[config.mk]
export PLATFORM = asap7
export DESIGN_NAME = pet_state_ctrl
export DESIGN_NICKNAME = d
export VERILOG_FILES = /design/src/rtl/pet_state_ctrl.sv
export SDC_FILE = /design/constraint.sdc
export NUM_CORES = 1
export LEC_CHECK = 0
export BUFFER_PORTS_ARGS = -buffer_cell BUFx2_ASAP7_75t_R
export CAP_MARGIN = 10
export CORE_AREA = 3 3 16.3 16.5
export CORNER = BC
export DETAILED_ROUTE_END_ITERATION = 8
export DIE_AREA = 0 0 19.3 19.5
export PLACE_DENSITY_LB_ADDON = 0.12
export SLEW_MARGIN = 25
export SYNTH_ARGS = -nofsm -noshare
export SYNTH_HDL_FRONTEND = slang
export SYNTH_SLANG_ARGS = --single-unit
[constraint.sdc]
# times in ps, capacitances in fF
create_clock -name clk -period 265 [get_ports clk]
set_input_delay 66.25 -clock clk [delete_from_list [all_inputs] [get_ports clk]]
set_output_delay 66.25 -clock clk [all_outputs]
set_load 5 [all_outputs]
[src/rtl/pet_state_ctrl.sv]
// pet_state_ctrl
//   Core game-state stage of the virtual pet. It takes the debounced button
//   levels, turns each rising edge into a one-cycle event, runs a tick time
//   base, decays hunger and health over time, and derives the pet condition
//   and the display selection. Every output is a register.
//
// Ports
//   clk          system clock
//   rst          asynchronous, active-low reset
//   feeding      debounced feed button level
//   healing      debounced heal button level
//   change       debounced display-change button level
//   testBut      conditioned test-mode button level
//   hunger       fullness level, 0..MAX_LEVEL
//   health       health level, 0..MAX_LEVEL
//   pet_state    0=OK, 1=HUNGRY, 2=SICK, 3=DEAD
//   disp_sel     0=hunger, 1=health, 2=state
//   test_active  test mode flag (short tick period)
//   tick         one-cycle pulse per time-base tick
module pet_state_ctrl #(
  parameter int unsigned TICK_CYCLES      = 50000000,
  parameter int unsigned TEST_TICK_CYCLES = 50000,
  parameter int unsigned HUNGER_DECAY     = 10,
  parameter int unsigned HEALTH_DECAY     = 20,
  parameter int unsigned MAX_LEVEL        = 5
) (
  input  logic       clk,
  input  logic       rst,
  input  logic       feeding,
  input  logic       healing,
  input  logic       change,
  input  logic       testBut,
  output logic [2:0] hunger,
  output logic [2:0] health,
  output logic [1:0] pet_state,
  output logic [1:0] disp_sel,
  output logic       test_active,
  output logic       tick
);

  localparam int unsigned CNT_MAX = (TICK_CYCLES > TEST_TICK_CYCLES) ? TICK_CYCLES : TEST_TICK_CYCLES;
  localparam int unsigned CNT_W   = $clog2(CNT_MAX + 1);
  localparam int unsigned HT_W    = $clog2(HUNGER_DECAY + 1);
  localparam int unsigned LT_W    = $clog2(HEALTH_DECAY + 1);

  localparam logic [CNT_W-1:0] NORM_LAST   = CNT_W'(TICK_CYCLES - 1);
  localparam logic [CNT_W-1:0] TEST_LAST   = CNT_W'(TEST_TICK_CYCLES - 1);
  localparam logic [HT_W-1:0]  HUNGER_LAST = HT_W'(HUNGER_DECAY - 1);
  localparam logic [LT_W-1:0]  HEALTH_LAST = LT_W'(HEALTH_DECAY - 1);
  localparam logic [2:0]       MAX_LVL     = 3'(MAX_LEVEL);

  typedef enum logic [1:0] {
    PET_OK     = 2'd0,
    PET_HUNGRY = 2'd1,
    PET_SICK   = 2'd2,
    PET_DEAD   = 2'd3
  } pet_state_t;

  typedef enum logic [1:0] {
    DISP_HUNGER = 2'd0,
    DISP_HEALTH = 2'd1,
    DISP_STATE  = 2'd2
  } disp_sel_t;

  // registered state
  logic             feed_prev, heal_prev, change_prev, test_prev;
  logic [CNT_W-1:0] tick_cnt_q;
  logic [HT_W-1:0]  hunger_tmr_q;
  logic [LT_W-1:0]  health_tmr_q;
  logic [2:0]       hunger_q, health_q;
  pet_state_t       pet_state_q;
  disp_sel_t        disp_sel_q;
  logic             test_active_q, tick_q;

  // next-state values
  logic             ev_feed, ev_heal, ev_change, ev_test;
  logic             is_dead;
  logic             test_next;
  logic [CNT_W-1:0] period_last, next_last, tick_cnt_next;
  logic             tick_next;
  logic             hunger_dec, health_dec;
  logic [HT_W-1:0]  hunger_tmr_next;
  logic [LT_W-1:0]  health_tmr_next;
  logic [2:0]       hunger_next, health_next;
  pet_state_t       pet_state_next;
  disp_sel_t        disp_sel_next;

  // Saturating +1/-1; an increment and a decrement together cancel.
  function automatic logic [2:0] step_level(input logic [2:0] cur,
                                            input logic       inc,
                                            input logic       dec);
    logic [2:0] res;
    res = cur;
    if (inc && !dec && cur != MAX_LVL)
      res = cur + 3'd1;
    else if (dec && !inc && cur != 3'd0)
      res = cur - 3'd1;
    return res;
  endfunction

  always_comb begin
    ev_feed   = feeding & ~feed_prev;
    ev_heal   = healing & ~heal_prev;
    ev_change = change  & ~change_prev;
    ev_test   = testBut & ~test_prev;

    // health==0 is checked directly rather than via pet_state so that a heal
    // arriving in the cycle before pet_state catches up cannot revive the pet.
    is_dead = (health_q == 3'd0);

    // Time base. tick is registered against the next count and next period
    // so it is high exactly in the cycle whose count equals P-1.
    test_next   = test_active_q ^ ev_test;
    period_last = test_active_q ? TEST_LAST : NORM_LAST;
    next_last   = test_next     ? TEST_LAST : NORM_LAST;
    if (ev_test || tick_cnt_q >= period_last)
      tick_cnt_next = '0;
    else
      tick_cnt_next = tick_cnt_q + CNT_W'(1);
    tick_next = (tick_cnt_next == next_last);

    // Hunger decay timer
    hunger_dec      = 1'b0;
    hunger_tmr_next = hunger_tmr_q;
    if (!is_dead && tick_q) begin
      if (hunger_tmr_q == HUNGER_LAST) begin
        hunger_tmr_next = '0;
        hunger_dec      = 1'b1;
      end else begin
        hunger_tmr_next = hunger_tmr_q + HT_W'(1);
      end
    end

    // Health decay timer; starving pets lose health on every tick
    health_dec      = 1'b0;
    health_tmr_next = health_tmr_q;
    if (!is_dead) begin
      if (hunger_q == 3'd0) begin
        health_tmr_next = '0;
        health_dec      = tick_q;
      end else if (tick_q) begin
        if (health_tmr_q == HEALTH_LAST) begin
          health_tmr_next = '0;
          health_dec      = 1'b1;
        end else begin
          health_tmr_next = health_tmr_q + LT_W'(1);
        end
      end
    end

    hunger_next = step_level(hunger_q, ev_feed && !is_dead, hunger_dec);
    health_next = step_level(health_q, ev_heal && !is_dead, health_dec);

    if (health_q == 3'd0)
      pet_state_next = PET_DEAD;
    else if (health_q <= 3'd1)
      pet_state_next = PET_SICK;
    else if (hunger_q <= 3'd1)
      pet_state_next = PET_HUNGRY;
    else
      pet_state_next = PET_OK;

    disp_sel_next = disp_sel_q;
    if (ev_change) begin
      case (disp_sel_q)
        DISP_HUNGER: disp_sel_next = DISP_HEALTH;
        DISP_HEALTH: disp_sel_next = DISP_STATE;
        default:     disp_sel_next = DISP_HUNGER;
      endcase
    end
  end

  always_ff @(posedge clk or negedge rst) begin
    if (!rst) begin
      // History starts high so a button held through reset gives no event
      feed_prev     <= 1'b1;
      heal_prev     <= 1'b1;
      change_prev   <= 1'b1;
      test_prev     <= 1'b1;
      tick_cnt_q    <= '0;
      hunger_tmr_q  <= '0;
      health_tmr_q  <= '0;
      hunger_q      <= MAX_LVL;
      health_q      <= MAX_LVL;
      pet_state_q   <= PET_OK;
      disp_sel_q    <= DISP_HUNGER;
      test_active_q <= 1'b0;
      tick_q        <= 1'b0;
    end else begin
      feed_prev     <= feeding;
      heal_prev     <= healing;
      change_prev   <= change;
      test_prev     <= testBut;
      tick_cnt_q    <= tick_cnt_next;
      hunger_tmr_q  <= hunger_tmr_next;
      health_tmr_q  <= health_tmr_next;
      hunger_q      <= hunger_next;
      health_q      <= health_next;
      pet_state_q   <= pet_state_next;
      disp_sel_q    <= disp_sel_next;
      test_active_q <= test_next;
      tick_q        <= tick_next;
    end
  end

  assign hunger      = hunger_q;
  assign health      = health_q;
  assign pet_state   = pet_state_q;
  assign disp_sel    = disp_sel_q;
  assign test_active = test_active_q;
  assign tick        = tick_q;

endmodule

==> results.md, run 1 <==
* Status: finished with violations
* Failing checks: setup timing
* CTS HTree Levels at 2
* Pre-antenna DRT Iters at 2
* Die H at 19.5 µm
* Post-synth top area cell: DFFASRHQNx1
* CTS tree: built
* Most used cell, CP: OR5x1
* CTS buffer count at 5
* Library cells used by synthesis at 33
* Peak VDD IR at 2.98 mV
* Number of DRC markers in iteration 0 at 64
* DR WL/cell at 1.76 µm
* Final Cell Area at 54.0 µm²
* Crit Reg-Reg Startpoint: tick_cnt_q[4]
* Slew HR at 0.685
* Main flop type after synthesis: DFFASRHQNx1
* Clock tree buffer depth at 2
* DR vias at 3051
* Leak Pwr at 29.6 nW
* Share of layout cells above drive strength 1 at 0.344
* Seq cells post-synth at 51
* Starting density of the core at 0.246
* Max-Cap Viols at 0
* Largest net degree at the start of global routing at 27
* Vias in the first global route at 2775
* Root Buffer Master: BUFx4
* CP bufs+invs at 0
* Max incr delay on CP at 46 ps
* Dpl cell area at 52.5 µm²
* IO Pins at 18
* Gpl congestion at 0.532
* Final WS setup at -10.3 ps
* Ys async rst share at 1.00
* First-pass GRT wire length at 1430 µm
* Kind of critical path: flip-flop to flip-flop
* Startpoint class of the critical path: flip-flop
* Worst hold start: healing
* RSZ-0062 raised after global routing: true
* CP delay by family, top: simple AND/OR/NAND/NOR gates
* Post-Syn Area at 43.0 µm²
* Final setup vio count at 1
* Final Critical Period at 275 ps
* Sequential area share after synthesis at 0.449
* Detail Placement HPWL at 693 µm
* Synthesized instance count at 301
* Worst Path Arrival at 309 ps
* Largest fanout on the critical path at 5
* # diodes at 0
* Power density over the cells at 16000 mW/mm²
* CTS resizes at 0
* Synth top area cells: DFFASRHQNx1, AND3x1, OA21x2
* Horiz. Die Dim at 19.3 µm
* Via/cell ratio at 5.94
* Post-synth top area share at 0.449
* Setup TNS at -10.3 ps
* Synth Warn # at 1
* Core area at 175 µm²
* Syn Area/Cell at 0.143 µm²
* Final Hold Viols at 0
* Remaining DRCs at 0
* Post-route ant nets at 0
* # rows at 49
* Fmax at 3630 MHz
* Area growth syn-to-layout at 25.4%
* Critical path data required time at 298 ps
* GR Overflow Total at 0
* Final period utilization at 1.04
* Slew @ Worst Pin at 101 ps
* Reg clk slew, reported paths at 23 ps
* Most frequent cells in the layout: BUFx3, DFFASRHQNx1, TIEHIx1
* CP endpoint kind: flip-flop
* Critical Path Source: tick_cnt_q[4]
* Die area at 376 µm²
* GRT Total Usage at 0.0297
* Crit path cell chain: OR5x1, OR5x1, OR3x1, XOR2x2, AND5x1, AO31x2, AO21x1, AND5x2
* Clk Latency, worst-skew pair at 46 ps
* Most common cell after layout, fill and taps aside: BUFx3
* Critical-path top delay cell: DFFASRHQNx1
* Clk sink count at 51
* Worst clock skew at 3.22 ps
* Final Max Tran Viols at 0
* # port buffers at 17
* HP Class: primary input to flip-flop
* DRT Wirelength at 904 µm
* Final net count at 421
==> flip-flops by register name, summed over array words and instances, names as in the netlist <==
register	cells
tick	1
change_prev	1
health_tmr_q	5
tick_cnt_q	26
disp_sel	2
hunger	3
heal_prev	1
pet_state	2
feed_prev	1
hunger_tmr_q	4
health	3
test_prev	1
test_active	1
==> per-stage QoR <==
step	hold WS (ps)	std cells	worst slack (ps)	total power, mW	util
after floorplan	39.3	351	-31.6	0.603	-
after global placement	41.0	501	-9.97	0.711	0.300
after detailed placement	41.1	501	-13.3	0.712	0.300
after CTS	15.0	513	-14.4	0.882	0.308
after global routing	13.7	514	-17.4	0.907	0.308
final	17.7	514	-10.3	0.865	0.308
==> cell type report <==
| cell class | count | area (µm²) |
|---|---|---|
| fillers | 880 | 121 |
| multi-input cells | 203 | 21.1 |
| flip-flops and latches | 51 | 19.3 |
| repair buffers | 71 | 6.08 |
| well taps | 98 | 2.86 |
| tie cells | 51 | 2.23 |
| inverters | 32 | 1.40 |
| clock buffers | 5 | 0.510 |
| clock inverters | 3 | 0.481 |
==> power breakdown <==
| group | total, mW | switching, mW | internal, mW |
|---|---|---|---|
| clock network | 0.160 | 0.106 | 0.0541 |
| registers | 0.274 | 0.0243 | 0.250 |
| logic | 0.431 | 0.238 | 0.193 |
| total | 0.865 | 0.369 | 0.496 |
==> worst paths after layout <==
path | endpoint | slack [ps] | cells past startpoint
max reg2reg | tick | -10 | 8
max | tick | -10 | 8
min in group asynchronous | health[1] | 33 | 1
max in group asynchronous | tick_cnt_q[25] | 168 | 2
min reg2reg | hunger_tmr_q[3] | 42 | 1
min | heal_prev | 18 | 1
==> routing by layer <==
| layer | vias to the layer above | wire length [µm] | share of wire | global-route usage |
|---|---|---|---|---|
| M1 | 1209 | - | - | - |
| M2 | 1749 | 410 | 0.45 | 0.0714 |
| M3 | 80 | 427 | 0.47 | 0.0551 |
| M4 | 13 | 44 | 0.049 | 0.0102 |
| M5 | 0 | 22 | 0.024 | 0.00817 |
| M6 | 0 | 0 | 0 | 0 |
| M7 | - | 0 | 0 | 0 |
==> cell families after synthesis <==
kind of cell | count (synthesis) | share of synthesized area
AND/OR/NAND/NOR | 121 | 0.266
AO/OA/AOI/OAI | 66 | 0.165
flip-flops | 51 | 0.449
buffers and inverters | 46 | 0.0600
XOR/XNOR | 15 | 0.0559
adder cells (fa/ha/maj) | 1 | 0.00305
other | 1 | 0.00102
==> cells in the mapped netlist, drive strengths merged, types with 11 or more instances <==
library cell / n
AND2: 16
AND3: 24
AO21: 20
BUF: 14
DFFASRHQN: 51
INV: 32
NAND2: 19
NOR2: 13
OA21: 18
OAI21: 12
OR3: 17
OR4: 11
==> repair_timing <==
item,4_1_cts,5_1_grt
setup endpoints to repair,2,3
hold buffers,0,0
setup buffers,4,1
pin swaps,10,9
No activity file was read; power rests on OpenSTA's default activity.
==> run 2, diff against run 1 <==
==> constraint.sdc (replaced) <==
# times in ps, capacitances in fF
create_clock -name clk -period 290 [get_ports clk]
set_input_delay 72.5 -clock clk [delete_from_list [all_inputs] [get_ports clk]]
set_output_delay 72.5 -clock clk [all_outputs]
set_load 5 [all_outputs]
==> results.md, run 2 (synthesized netlist as in run 1, its figures left out) <==
* Largest register FFs at 26
* IO Pins at 18
* Share of layout cells above drive strength 1 at 0.302
* Leak Pwr at 26.0 nW
* Gpl congestion at 0.517
* Kind of critical path: flip-flop to flip-flop
* CTS resizes at 0
* Power density over the cells at 15400 mW/mm²
* Final period utilization at 0.967
* Clk sink count at 51
* Hold Slack at 23.0 ps
* Slew HR at 0.714
* Critical path data required time at 324 ps
* Worst Path Arrival at 315 ps
* Die H at 19.5 µm
* Reg clk slew, reported paths at 24 ps
* Starting density of the core at 0.246
* Total Power at 0.793 mW
* Horiz. Die Dim at 19.3 µm
* GRT Total Usage at 0.0284
* Crit path cell chain: OR5x1, OR5x1, OR3x1, BUFx3, OR3x1, AOI21x1, AO31x2, AO21x1, AND5x2
* Via/cell ratio at 6.02
* Postcts setup bufs at 0
* Largest regs: tick_cnt_q: 26 flops, health_tmr_q: 5 flops, hunger_tmr_q: 4 flops
* Clk Latency, worst-skew pair at 46 ps
* Comb pwr share at 0.454
* Fillcell total at 849
* Max-Cap Viols at 0
* CTS HTree Levels at 2
* Sw Pwr at 0.327 mW
* Largest fanout on the critical path at 8
* Startpoint class of the critical path: flip-flop
* HP Class: primary input to flip-flop
* DR WL/cell at 1.79 µm
* # diodes at 0
* Setup TNS at 0 ps
* First-pass GRT wire length at 1370 µm
* Placed Cells incl. Taps at 481
* Remaining DRCs at 0
* Worst Reg2Reg Path Length in Cells at 9
* Post-route ant nets at 0
* Die area at 376 µm²
* Cell Count, Final, Fillers Out at 489
* Final Critical Period at 280 ps
* DR vias at 2946
* RSZ-0062 raised after global routing: false
* Most frequent cells in the layout: DFFASRHQNx1, TIEHIx1, INVx1
* Sw frac at 0.413
* Largest reg by FF count: tick_cnt_q
* Detail Placement HPWL at 657 µm
* Fmax at 3570 MHz
* # rows at 49
* Final Max Tran Viols at 0
* Core area at 175 µm²
* CTS tree: built
* Critical-path top delay cell: OR5x1
* # port buffers at 17
* Clock tree buffer depth at 2
* Final setup vio count at 0
* Vias in the first global route at 2634
* GR Overflow Total at 0
* Dpl cell area at 50.7 µm²
* Register share of total power at 0.336
* Final Hold Viols at 0
* Worst clock skew at 3.92 ps
* Number of DRC markers in iteration 0 at 61
* CTS buffer count at 5
* Largest net degree at the start of global routing at 24
* Clk pwr share at 0.210
* Slew @ Worst Pin at 91.7 ps
* Pre-antenna DRT Iters at 3
* Final Cell Area at 51.6 µm²
* CP endpoint kind: flip-flop
* Cts hold-fix bufs at 0
* Peak VDD IR at 3.13 mV
* Status: finished, final reports clean
* Area growth syn-to-layout at 20.0%
* Max incr delay on CP at 46 ps
* Internal power at 0.466 mW
* DRT Wirelength at 874 µm
* Root Buffer Master: BUFx4
* Cells on Worst Hold Path at 1
* Final net count at 396
run 2: power by group through the flow:
stage	registers (mW)	clock network [mW]	logic [mW]
global placement	0.274	0	0.366
finish	0.267	0.166	0.360
floorplan	0.259	0	0.292
CTS	0.268	0.173	0.366
detailed placement	0.274	0	0.365
global route	0.271	0.180	0.380
run 2: routing by layer:
layer	global-route usage	part of all wire	routed length [µm]
M6	0	0	0
M3	0.0526	0.48	418
M7	0	0	0
M5	0.00932	0.024	21
M4	0.00961	0.046	40
M2	0.0669	0.45	394
run 2: metrics by stage:
| stage | util | setup WS (ps) |
|---|---|---|
| 2_1_floorplan | - | -6.64 |
| 3_3_place_gp | 0.290 | 11.9 |
| 3_5_place_dp | 0.290 | 10.2 |
| 4_1_cts | 0.295 | 8.15 |
| 5_1_grt | 0.295 | 1.53 |
| 6_report | 0.295 | 9.60 |
run 2: cell type report:
class | instances | area, µm² | area share
Timing Repair Buffer | 46 | 3.78 | 0.0731
Clock inverter | 1 | 0.0875 | 0.00169
Tap cell | 98 | 2.86 | 0.0554
Tie cell | 51 | 2.23 | 0.0432
Sequential cell | 51 | 19.3 | 0.374
Multi-Input combinational cell | 203 | 21.1 | 0.408
Clock buffer | 7 | 0.860 | 0.0167
Inverter | 32 | 1.40 | 0.0271
run 2: critical path, delay by kind of cell, from the launching register on:
| family | cells | cell delay (ps) |
|---|---|---|
| AO/OA/AOI/OAI | 3 | 46 |
| AND/OR/NAND/NOR | 5 | 159 |
| buffers and inverters | 1 | 17 |
| flip-flops | 1 | 45 |
run 2: final timing paths:
kind,slack (ps),start,to
max,10,tick_cnt_q[4],tick
min,23,healing,heal_prev
max reg2reg,10,tick_cnt_q[4],tick
min reg2reg,42,hunger_tmr_q[3],hunger_tmr_q[3]
max in group asynchronous,193,rst,tick_cnt_q[11]
min in group asynchronous,34,rst,disp_sel[1]
==> run 3, diff against run 2 <==
--- a/config.mk
+++ b/config.mk
@@ -7,11 +7,11 @@
 export LEC_CHECK = 0
 export BUFFER_PORTS_ARGS = -buffer_cell BUFx2_ASAP7_75t_R
 export CAP_MARGIN = 10
-export CORE_AREA = 3 3 16.3 16.5
+export CORE_AREA = 3 3 12 12.2
 export CORNER = BC
 export DETAILED_ROUTE_END_ITERATION = 8
-export DIE_AREA = 0 0 19.3 19.5
-export PLACE_DENSITY_LB_ADDON = 0.12
+export DIE_AREA = 0 0 15 15.2
+export PLACE_DENSITY_LB_ADDON = 0.08
 export SLEW_MARGIN = 25
 export SYNTH_ARGS = -nofsm -noshare
 export SYNTH_HDL_FRONTEND = slang
==> results.md, run 3 (synthesized netlist as in run 1, its figures left out) <==
* HP Class: primary input to flip-flop
* Max incr delay on CP at 47 ps
* Die area at 228 µm²
* Largest fanout on the critical path at 8
* Horiz. Die Dim at 15 µm
* Total Power at 0.730 mW
* Clk pwr share at 0.160
* CTS buffer count at 5
* Remaining DRCs at 0
* Crit path cell chain: OR5x1, OR5x1, OR2x6, OR3x1, AO221x1, OR4x1, INVx1, AND5x2
* Internal power at 0.411 mW
* Detail Placement HPWL at 591 µm
* CP delay by family, top: simple AND/OR/NAND/NOR gates
* Critical path data required time at 322 ps
* Startpoint class of the critical path: flip-flop
* Peak VDD IR at 4.07 mV
* Starting density of the core at 0.539
* DR vias at 2885
* CTS HTree Levels at 2
* Slew @ Worst Pin at 116 ps
* Status: finished, final reports clean
* Sw frac at 0.437
* Largest reg by FF count: tick_cnt_q
* Dpl cell area at 49.3 µm²
* Clk sink count at 51
* Postcts setup bufs at 0
* Reg clk slew, reported paths at 35 ps
* Final net count at 391
* Gpl congestion at 0.513
* Via/cell ratio at 6.38
* Share of layout cells above drive strength 1 at 0.293
* Leak Pwr at 25.0 nW
* Largest register FFs at 26
* IO Pins at 18
* Max-Cap Viols at 0
* # port buffers at 17
* Post-route ant nets at 0
* # diodes at 0
* Largest net degree at the start of global routing at 33
* Final Critical Period at 281 ps
* Slew HR at 0.637
* Cts hold-fix bufs at 0
* Final Hold Viols at 0
* GRT Total Usage at 0.0406
* Register share of total power at 0.375
* Worst Path Arrival at 314 ps
* Largest regs: tick_cnt_q: 26 flops, health_tmr_q: 5 flops, hunger_tmr_q: 4 flops
* Die H at 15.2 µm
* CTS tree: built
* Pre-antenna DRT Iters at 4
* Power density over the cells at 14600 mW/mm²
* DRT Wirelength at 747 µm
* Clk Latency, worst-skew pair at 43 ps
* Root Buffer Master: BUFx2
* # rows at 33
* Pre-CTS setup slack at 14.3 ps
* RSZ-0062 raised after global routing: false
* Most used cell, CP: OR5x1
* Comb pwr share at 0.464
* Final setup vio count at 0
* Placed Cells incl. Taps at 444
* Setup TNS at 0 ps
* Most frequent cells in the layout: DFFASRHQNx1, TIEHIx1, INVx1
* Worst clock skew at 5.36 ps
* Final WS setup at 8.61 ps
* Final period utilization at 0.970
* First-pass GRT wire length at 1250 µm
* Hold Slack at 25.7 ps
* Critical-path top delay cell: DFFASRHQNx1
* Final Cell Area at 49.9 µm²
* CTS resizes at 0
* Final Util at 0.625
* Kind of critical path: flip-flop to flip-flop
* GR Overflow Total at 0
* Core area at 79.9 µm²
* Cell Count, Final, Fillers Out at 452
* Clock tree buffer depth at 2
* Sw Pwr at 0.319 mW
* DR WL/cell at 1.65 µm
* CP bufs+invs at 1
* Final Max Tran Viols at 0
* Fmax at 3550 MHz
* Number of DRC markers in iteration 0 at 40
* Vias in the first global route at 2690
* Area growth syn-to-layout at 16.0%
* CP endpoint kind: flip-flop
run 3: final timing paths:
kind	start	end	slack, ps	cells after the start
worst max-delay path	tick_cnt_q[4]	tick	9	8
worst min-delay path	healing	heal_prev	26	1
worst max register to register	tick_cnt_q[4]	tick	9	8
max in group asynchronous	rst	tick_cnt_q[24]	179	2
min in group asynchronous	rst	health[1]	40	1
worst min register to register	hunger_tmr_q[3]	hunger_tmr_q[3]	42	1
run 3: power groups by stage:
stage	Clock (mW)	Combinational [mW]	Sequential, mW
3_5_place_dp	0	0.343	0.280
4_1_cts	0.121	0.343	0.275
6_report	0.117	0.339	0.274
3_3_place_gp	0	0.341	0.280
2_1_floorplan	0	0.292	0.259
5_1_grt	0.128	0.358	0.278
run 3: worst register-to-register path: stages (launching register included):
cell         delay [ps]
DFFASRHQNx1          47
OR5x1                37
OR5x1                46
OR2x6                28
OR3x1                27
AO221x1              24
OR4x1                26
INVx1                 8
AND5x2               28
run 3: final cells by class:
class                      instances  area [µm²]
inverter                          32        1.40
clock inverter                     3       0.233
clock buffer                       5       0.365
timing repair buffer              41        3.34
multi-input combinational        203        21.1
tap                               66        1.92
tie                               51        2.23
fill                             455        30.0
sequential                        51        19.3
run 3: layer usage:
layer / vias to the layer above / wire length [µm] / GRT usage
M1: 1149 / - / -
M5: 0 / 26 / 0.0130
M4: 19 / 47 / 0.0107
M6: 0 / 0 / 0
M7: - / 0 / 0
M2: 1602 / 298 / 0.0919
M3: 115 / 374 / 0.0812
